**config.mk**
```make
export PLATFORM = ihp-sg13g2
export DESIGN_NAME = pfs_fetch_arb
export DESIGN_NICKNAME = d
export VERILOG_FILES = /design/src/rtl/pfs_fetch_arb.sv
export SDC_FILE = /design/constraint.sdc
export NUM_CORES = 1
export LEC_CHECK = 0
export BUFFER_PORTS_ARGS = -buffer_cell sg13g2_buf_1
export CELL_PAD_IN_SITES_DETAIL_PLACEMENT = 1
export CELL_PAD_IN_SITES_GLOBAL_PLACEMENT = 1
export CORE_MARGIN = 17
export CORE_UTILIZATION = 47
export CTS_CLUSTER_DIAMETER = 60
export DETAILED_ROUTE_END_ITERATION = 16
export PLACE_DENSITY_LB_ADDON = 0.1
export SLEW_MARGIN = 10
export SYNTH_ARGS = -nofsm -noshare
export SYNTH_HDL_FRONTEND = slang
export SYNTH_SLANG_ARGS = --single-unit
```
**constraint.sdc**
```tcl
create_clock -name clk -period 1.75 [get_ports clk]
set_input_delay 0.2625 -clock clk [delete_from_list [all_inputs] [get_ports clk]]
set_output_delay 0.2625 -clock clk [all_outputs]
set_load 0.1 [all_outputs]
```
**src/rtl/pfs_fetch_arb.sv**
```systemverilog
// Packet-fetch arbiter: round-robin port pick, UC/MC alternation,
// per-port fetch credits and PFC pause masking, registered grant.
module pfs_fetch_arb #(
  parameter  int N_PORTS = 4,
  parameter  int CREDITS = 8,
  localparam int PW      = $clog2(N_PORTS),
  localparam int CW      = $clog2(CREDITS + 1)
) (
  input  logic               clk,
  input  logic               arst,
  input  logic [N_PORTS-1:0] uc_req_valid,
  input  logic [N_PORTS-1:0] mc_req_valid,
  input  logic [N_PORTS-1:0] pfc_xoff,
  input  logic               crd_ret_valid,
  input  logic [PW-1:0]      crd_ret_port,
  output logic               gnt_valid,
  output logic [PW-1:0]      gnt_port,
  output logic               gnt_mc,
  output logic [N_PORTS-1:0] crd_zero,
  output logic               crd_err
);

  logic [PW-1:0]      r_rr_ptr;
  logic [N_PORTS-1:0] r_pref;
  logic [CW-1:0]      r_crd [N_PORTS];
  logic               r_gnt_valid;
  logic [PW-1:0]      r_gnt_port;
  logic               r_gnt_mc;
  logic [N_PORTS-1:0] r_crd_zero;
  logic               r_crd_err;

  logic [N_PORTS-1:0] w_uc_elig;
  logic [N_PORTS-1:0] w_mc_elig;
  logic [N_PORTS-1:0] w_elig;
  logic               w_found;
  logic [PW-1:0]      w_sel;
  logic               w_sel_mc;
  logic [PW-1:0]      w_rr_nxt;
  logic [N_PORTS-1:0] w_dec;
  logic [N_PORTS-1:0] w_inc;
  logic [N_PORTS-1:0] w_ovf;
  logic [CW-1:0]      w_crd_nxt [N_PORTS];

  function automatic logic [PW-1:0] wrap_add(
    input logic [PW-1:0] base,
    input int unsigned   off
  );
    int unsigned s;
    s = 32'(base) + off;
    if (s >= N_PORTS) s = s - N_PORTS;
    return PW'(s);
  endfunction

  // last cycle's grant masks that (port, class) from winning again
  always_comb begin
    w_uc_elig = '0;
    w_mc_elig = '0;
    w_elig    = '0;
    for (int p = 0; p < N_PORTS; p++) begin
      w_uc_elig[p] = uc_req_valid[p] &
        ~(r_gnt_valid & (r_gnt_port == PW'(p)) & ~r_gnt_mc);
      w_mc_elig[p] = mc_req_valid[p] &
        ~(r_gnt_valid & (r_gnt_port == PW'(p)) & r_gnt_mc);
      w_elig[p] = (w_uc_elig[p] | w_mc_elig[p]) &
        ~pfc_xoff[p] & (r_crd[p] != '0);
    end
  end

  always_comb begin
    w_found = 1'b0;
    w_sel   = '0;
    for (int i = 0; i < N_PORTS; i++) begin
      if (!w_found && w_elig[wrap_add(r_rr_ptr, i)]) begin
        w_found = 1'b1;
        w_sel   = wrap_add(r_rr_ptr, i);
      end
    end
  end

  always_comb begin
    w_sel_mc = 1'b0;
    if (w_uc_elig[w_sel] && w_mc_elig[w_sel])
      w_sel_mc = r_pref[w_sel];
    else
      w_sel_mc = w_mc_elig[w_sel];
  end

  assign w_rr_nxt = (w_sel == PW'(N_PORTS - 1)) ?
                    '0 : w_sel + PW'(1);

  always_comb begin
    w_dec = '0;
    w_inc = '0;
    for (int p = 0; p < N_PORTS; p++) begin
      w_dec[p] = w_found & (w_sel == PW'(p));
      w_inc[p] = crd_ret_valid & (crd_ret_port == PW'(p));
    end
  end

  // simultaneous grant and return cancel out
  always_comb begin
    w_ovf = '0;
    for (int p = 0; p < N_PORTS; p++) begin
      w_crd_nxt[p] = r_crd[p];
      case ({w_dec[p], w_inc[p]})
        2'b10: w_crd_nxt[p] = r_crd[p] - CW'(1);
        2'b01: begin
          if (r_crd[p] == CW'(CREDITS))
            w_ovf[p] = 1'b1;
          else
            w_crd_nxt[p] = r_crd[p] + CW'(1);
        end
        default: w_crd_nxt[p] = r_crd[p];
      endcase
    end
  end

  always_ff @(posedge clk or posedge arst) begin
    if (arst) begin
      r_rr_ptr    <= '0;
      r_pref      <= '0;
      r_gnt_valid <= 1'b0;
      r_gnt_port  <= '0;
      r_gnt_mc    <= 1'b0;
      r_crd_zero  <= '0;
      r_crd_err   <= 1'b0;
      for (int p = 0; p < N_PORTS; p++)
        r_crd[p] <= CW'(CREDITS);
    end else begin
      r_gnt_valid <= w_found;
      if (w_found) begin
        r_gnt_port     <= w_sel;
        r_gnt_mc       <= w_sel_mc;
        r_pref[w_sel]  <= ~w_sel_mc;
        r_rr_ptr       <= w_rr_nxt;
      end
      for (int p = 0; p < N_PORTS; p++) begin
        r_crd[p]      <= w_crd_nxt[p];
        r_crd_zero[p] <= (w_crd_nxt[p] == '0);
      end
      if (|w_ovf)
        r_crd_err <= 1'b1;
    end
  end

  assign gnt_valid = r_gnt_valid;
  assign gnt_port  = r_gnt_port;
  assign gnt_mc    = r_gnt_mc;
  assign crd_zero  = r_crd_zero;
  assign crd_err   = r_crd_err;

endmodule

```
==> impl_metrics.csv, run 1 <==
group,metric,value,unit
run_status,status,"finished, final reports clean",
placed_design,dp_cells,295,
hold_path,hp-class,"in2async",
placed_design,port_buffers,25,
critical_path,cp-start-kind,"flip-flop",
critical_path,path_max_fanout,8,
global_routing,grt_max_degree,9,
cells_and_area,drive_above_1_share,0.113,
cts,cts_tree,"built",
drt,drtAntennaViolNets,0,
floorplan,fp.coreArea,0.00772,mm^2
drt,drt-metal2-wl,4.83,mm
cts,cts_made_buffers,9,
cts,cts_buffer_depth,2,
sta,max_freq,0.588,GHz
placed_design,hpwlAfterDp,6.40,mm
critical_path,end_kind,"flip-flop",
floorplan,rows,23,
sta,hold_viol,0,
power,irDropWorstVdd,3860,uV
synth,synth_area_leader_cell,"dfrbpq_1",
floorplan,die_h,124,um
cells_and_area,final_cell_mix,"66 x buf_1, 27 x dfrbpq_1, 17 x nand2_1",
drt,wl,8.50,mm
sta,final_max_slew_viol_count,0,
drt,metal3_length,3.41,mm
floorplan,die_w,124,um
cells_and_area,fill_cells,549,
drt,wl_metal4,262,um
cts,clock_latency,0.22,ns
job,cap_violations,0,
drt,wl_per_cell,26.6,um
floorplan,start_util,0.488,
cts,htreeDepth,3,
cts,postCtsHoldBufs,0,
power,p_leak,195,nW
cells_and_area,nNetsFinal,332,
sta,finalSetupViolations,0,
cells_and_area,fin_cells,320,
synth,ys_seq_area_frac,0.403,
cells_and_area,multiInputGateArea,0.00211,mm^2
floorplan,ios,26,
cts,path_clk_slew,0.04,ns
drt,dr.pass1.iters,4,
placed_design,gp_congestion,0.496,
power,p_per_area,862,mW/mm^2
global_routing,grt_pass1_wl,13.4,mm
synth,synth.area.top_cells,"dfrbpq_1 40%, mux2_1 6.3%, xnor2_1 4.2%",
critical_path,cpPeakStageDelay,0.24,ns
drt,viasPerCell,6.32,
critical_path,path_common_cell,"nand3_1",
cells_and_area,antenna_cells,0,
floorplan,fp.dieArea,0.0153,mm^2
floorplan,tap_cells,0,
cells_and_area,syn2layout_area_growth,16.8,%
cells_and_area,final_util,0.570,
synth,yosysTopAreaCellShare,0.403,
global_routing,antenna_found_initial,0,
critical_path,cp.required,1.84,ns
synth,yosysUniqueCellTypes,34,
sta,setup_tns,0,ns
synth,synth.avg_cell_area,15.4,um^2
cts,clock-sinks,31,
global_routing,grt_pass1_vias,2049,
global_routing,overflow,0,
synth,synthesis.nets,262,
sta,tightest_slew,0.421,ns
critical_path,critical_path_class,"reg2reg",
global_routing,gr-usage-all-layers,0.0769,
synth,ys_seq_elements,31,
sta,finalCriticalPeriod,1.70,ns
critical_path,crit_chain,"mux2_1 -> or3_1 -> and4_1 -> a221oi_1 -> nand3_1 -> buf_8 -> o21ai_1 -> buf_2 -> nand3_1 -> a22oi_1",
synth,syn_inst,245,
synth,yosys_warnings,1,
cts,cts_root_buf,"buf_4",
critical_path,cp_slowest_cell,"dfrbpq_2",
power,totalPowerFinal,3.79,mW
sta,min_period_over_period,0.972,
drt,drcViolationCount,0,
synth,syn_area,0.00376,mm^2
sta,drv_fanout,0,
sta,max-slew-margin-rel,0.832,
sta,fin_worst_skew,0.00941,ns
cells_and_area,seqCellArea,0.00153,mm^2
drt,drtIter0Drc,94,
cells_and_area,layout_commonest_cell,"buf_1",
critical_path,crit_arrival,1.79,ns
drt,vias,2023,
synth,ys.flop_type,"dfrbpq_1",
[what timing repair did]
| item | in CTS | in global routing |
|---|---|---|
| hold endpoints to repair | 0 | 0 |
| setup endpoints to repair | 5 | 19 |
| setup buffers | 0 | 9 |
| pin swaps | 0 | 7 |
| gates resized for setup | 1 | 6 |
[layout make-up]
type / instances / share of cell area
sequential: 31 / 0.347
timing repair buffer: 65 / 0.113
inverter: 15 / 0.0190
clock buffer: 15 / 0.0396
multi-input combinational: 193 / 0.481
clock inverter: 1 / 0.00124
[path summary, 6_finish.rpt]
check                      startpoint          end  slack, ns  cells past startpoint
hold / removal                   arst  crd_zero[2]       0.32                      2
setup / recovery               gnt_mc  crd_zero[2]       0.05                     10
max in group asynchronous        arst  crd_zero[1]       1.12                      3
setup reg to reg               gnt_mc  crd_zero[2]       0.05                     10
min in group clk            r_pref[2]    r_pref[2]       0.32                      1
hold reg to reg             r_pref[2]    r_pref[2]       0.32                      1
[state kept, by name, indices dropped and copies added (netlist names)]
signal	flops
gnt_mc	1
r_pref	4
crd_zero	4
gnt_valid	1
r_crd	16
r_rr_ptr	2
gnt_port	2
crd_err	1
[per-stage QoR]
| stage | instance area [um^2] | hold WS, ns | setup slack (ns) |
|---|---|---|---|
| global placement | 4120 | 0.310 | -0.0336 |
| CTS | 4310 | 0.317 | 0.0191 |
| floorplan | 3770 | 0.280 | 0.0222 |
| detailed placement | 4120 | 0.311 | -0.0626 |
| global route | 4400 | 0.326 | -0.0367 |
| finish | 4400 | 0.319 | 0.0499 |
[where the power goes]
part           internal, mW  switching, mW
clock network         0.228          0.193
registers              1.43          0.183
logic                 0.675           1.08
total                  2.33           1.46
[kinds of logic (layout without fill, tap and decap cells)]
logic type / after synthesis / in the layout / synth area share
flip-flops: 31 / 31 / 0.403
AND/OR/NAND/NOR: 119 / 119 / 0.310
XOR/XNOR: 12 / 12 / 0.0463
AO/OA/AOI/OAI: 49 / 49 / 0.134
multiplexers: 13 / 13 / 0.0627
buffers and inverters: 21 / 96 / 0.0434
[layer usage]
| metal | global-route usage | vias up | share of wire |
|---|---|---|---|
| Metal1 | - | 1054 | - |
| Metal2 | 0.216 | 928 | 0.57 |
| Metal3 | 0.107 | 41 | 0.40 |
| Metal4 | 0 | 0 | 0.031 |
| Metal5 | 0 | - | 0 |
[synthesized netlist by cell type, types with 10 or more instances]
| cell | number |
|---|---|
| a21oi_1 | 12 |
| nand2_1 | 18 |
| mux2_1 | 13 |
| inv_1 | 14 |
| a22oi_1 | 14 |
| o21ai_1 | 16 |
| nand3_1 | 12 |
| nor3_1 | 10 |
| xnor2_1 | 11 |
| nor2_1 | 15 |
| and2_1 | 15 |
| dfrbpq_1 | 31 |
[critical path: cells and delay by family (launching register included)]
kind,cells,cell delay (ns)
AO/OA/AOI/OAI,3,0.33
buffers and inverters,2,0.24
flip-flops,1,0.24
multiplexers,1,0.18
AND/OR/NAND/NOR,4,0.57
(Power assumes the default switching activity.)
==> inputs of run 2 (changes only) <==
- CTS_CLUSTER_SIZE: default -> 5
- GPL_TIMING_DRIVEN: default -> 0
==> impl_metrics.csv, run 2 (synthesized netlist as in run 1, its figures left out) <==
group,metric,value,unit
placed_design,pre_cts_slack,-0.245,ns
hold_path,hp-class,"reg2reg",
drt,vias,2081,
cells_and_area,antenna_cells,0,
power,p_leak,180,nW
sta,finalCriticalPeriod,1.78,ns
critical_path,cp-start-kind,"flip-flop",
sta,final_max_slew_viol_count,0,
power,p_int,2.55,mW
sta,max_freq,0.562,GHz
cts,htreeDepth,3,
power,clkPwrFrac,0.105,
critical_path,cp.required,1.85,ns
run_status,status,"finished, violations left",
cells_and_area,largest_reg_flops,16,
power,p_per_area,863,mW/mm^2
drt,dr.pass1.iters,4,
hold_path,hold_depth,1,
global_routing,gr-usage-all-layers,0.0775,
sta,max-slew-margin-rel,0.831,
sta,setup_tns,-0.156,ns
global_routing,overflow,0,
critical_path,end_kind,"flip-flop",
critical_path,r2r_cells,14,
placed_design,port_buffers,25,
placed_design,hpwlAfterDp,5.94,mm
floorplan,fp.dieArea,0.0153,mm^2
critical_path,critical_path_class,"reg2reg",
drt,wl_per_cell,26.4,um
floorplan,fp.coreArea,0.00772,mm^2
floorplan,die_w,124,um
sta,fin_worst_skew,0.00667,ns
cts,cts_root_buf,"buf_4",
power,seqPwrFrac,0.417,
drt,wl,8.81,mm
sta,hold_viol,0,
run_status,violations,"setup timing",
power,irDropWorstVdd,6540,uV
critical_path,path_max_fanout,8,
sta,min_period_over_period,1.02,
critical_path,crit_arrival,1.88,ns
cells_and_area,drive_above_1_share,0.189,
cts,cts_tree,"built",
floorplan,rows,23,
sta,finalSetupViolations,10,
cells_and_area,layout_commonest_cell,"buf_1",
cells_and_area,syn2layout_area_growth,25.5,%
floorplan,start_util,0.488,
cts,postCtsHoldBufs,0,
sta,layout_setup_ws,-0.0290,ns
cts,cts_buffer_depth,2,
drt,viasPerCell,6.25,
cells_and_area,top_register,"r_crd",
power,swShare,0.375,
sta,tightest_slew,0.424,ns
drt,drcViolationCount,0,
global_routing,grt_max_degree,9,
drt,drtIter0Drc,74,
drt,drtAntennaViolNets,0,
sta,drv_fanout,0,
global_routing,grt_pass1_wl,13.4,mm
floorplan,ios,26,
floorplan,tap_cells,0,
cts,path_clk_slew,0.04,ns
placed_design,gp_congestion,0.494,
global_routing,grt_pass1_vias,2097,
power,combPwrFrac,0.478,
floorplan,die_h,124,um
cts,cts_made_buffers,9,
job,cap_violations,0,
cells_and_area,nNetsFinal,345,
sta,rsz0062_at_grt,"true",
cts,clock_latency,0.22,ns
cts,clock-sinks,31,
global_routing,antenna_found_initial,0,
power,switchingPower,1.53,mW
cells_and_area,final_cell_mix,"63 x buf_1, 26 x dfrbpq_1, 16 x o21ai_1",
run 2: cell count changes in the layout (fill, tap and decap cells not counted), sizes merged:
cell  change
buf      +13
run 2: area by class of cell:
cell class              instances  area (um^2)
clock buffers                  15          174
multi-input cells             193         2170
clock inverters                 1         5.44
repair buffers                 72          635
plain buffers                   6          132
fillers                       531         3000
inverters                      15         83.5
flip-flops and latches         31         1530
run 2: final timing paths:
path	startpoint	endpoint	slack, ns
min reg2reg	r_crd[2]	r_crd[2]	0.32
min	r_crd[2]	r_crd[2]	0.32
max in group asynchronous	arst	r_crd[10]	0.75
min in group asynchronous	arst	r_pref[3]	0.40
max	gnt_mc	r_crd[7]	-0.03
max reg2reg	gnt_mc	r_crd[7]	-0.03
run 2: power groups by stage:
stage / logic [mW] / clock network [mW] / registers, mW
detailed placement: 1.53 / 0 / 1.70
finish: 1.95 / 0.427 / 1.70
global route: 2.10 / 0.468 / 1.74
global placement: 1.47 / 0 / 1.71
floorplan: 0.955 / 0 / 1.92
CTS: 1.66 / 0.434 / 1.69
run 2: what timing repair did:
action | in CTS | in global routing
pin swaps | 17 | 27
setup buffers | 24 | 19
resized for setup | 12 | 29
endpoints found under the setup margin | 21 | 22
run 2: critical path, cell delays in order (launching register included):
cell	delay [ns]
dfrbpq_2	0.20
buf_8	0.08
buf_16	0.07
mux2_1	0.16
nor3_2	0.13
nor3_2	0.08
a221oi_1	0.21
buf_1	0.12
and2_2	0.12
buf_8	0.08
o21ai_1	0.05
buf_2	0.11
buf_2	0.08
o21ai_1	0.08
nand3b_1	0.08
run 2: per-layer routing:
layer   vias up  wire length, um  track usage
Metal1     1077                -            -
Metal2      973             5000        0.206
Metal3       31             3600        0.116
Metal4        0              200            0
Metal5        -                0            0
run 2: stage by stage:
step / power, mW / area, um^2 / cells / hold slack, ns / util
finish: 4.08 / 4720 / 333 / 0.319 / 0.612
global route: 4.31 / 4720 / 333 / 0.337 / 0.612
CTS: 3.79 / 4430 / 317 / 0.324 / 0.574
detailed placement: 3.23 / 4000 / 277 / 0.305 / 0.519
global placement: 3.18 / 3950 / 270 / 0.308 / 0.512
floorplan: 2.88 / 3770 / 245 / 0.280 / -
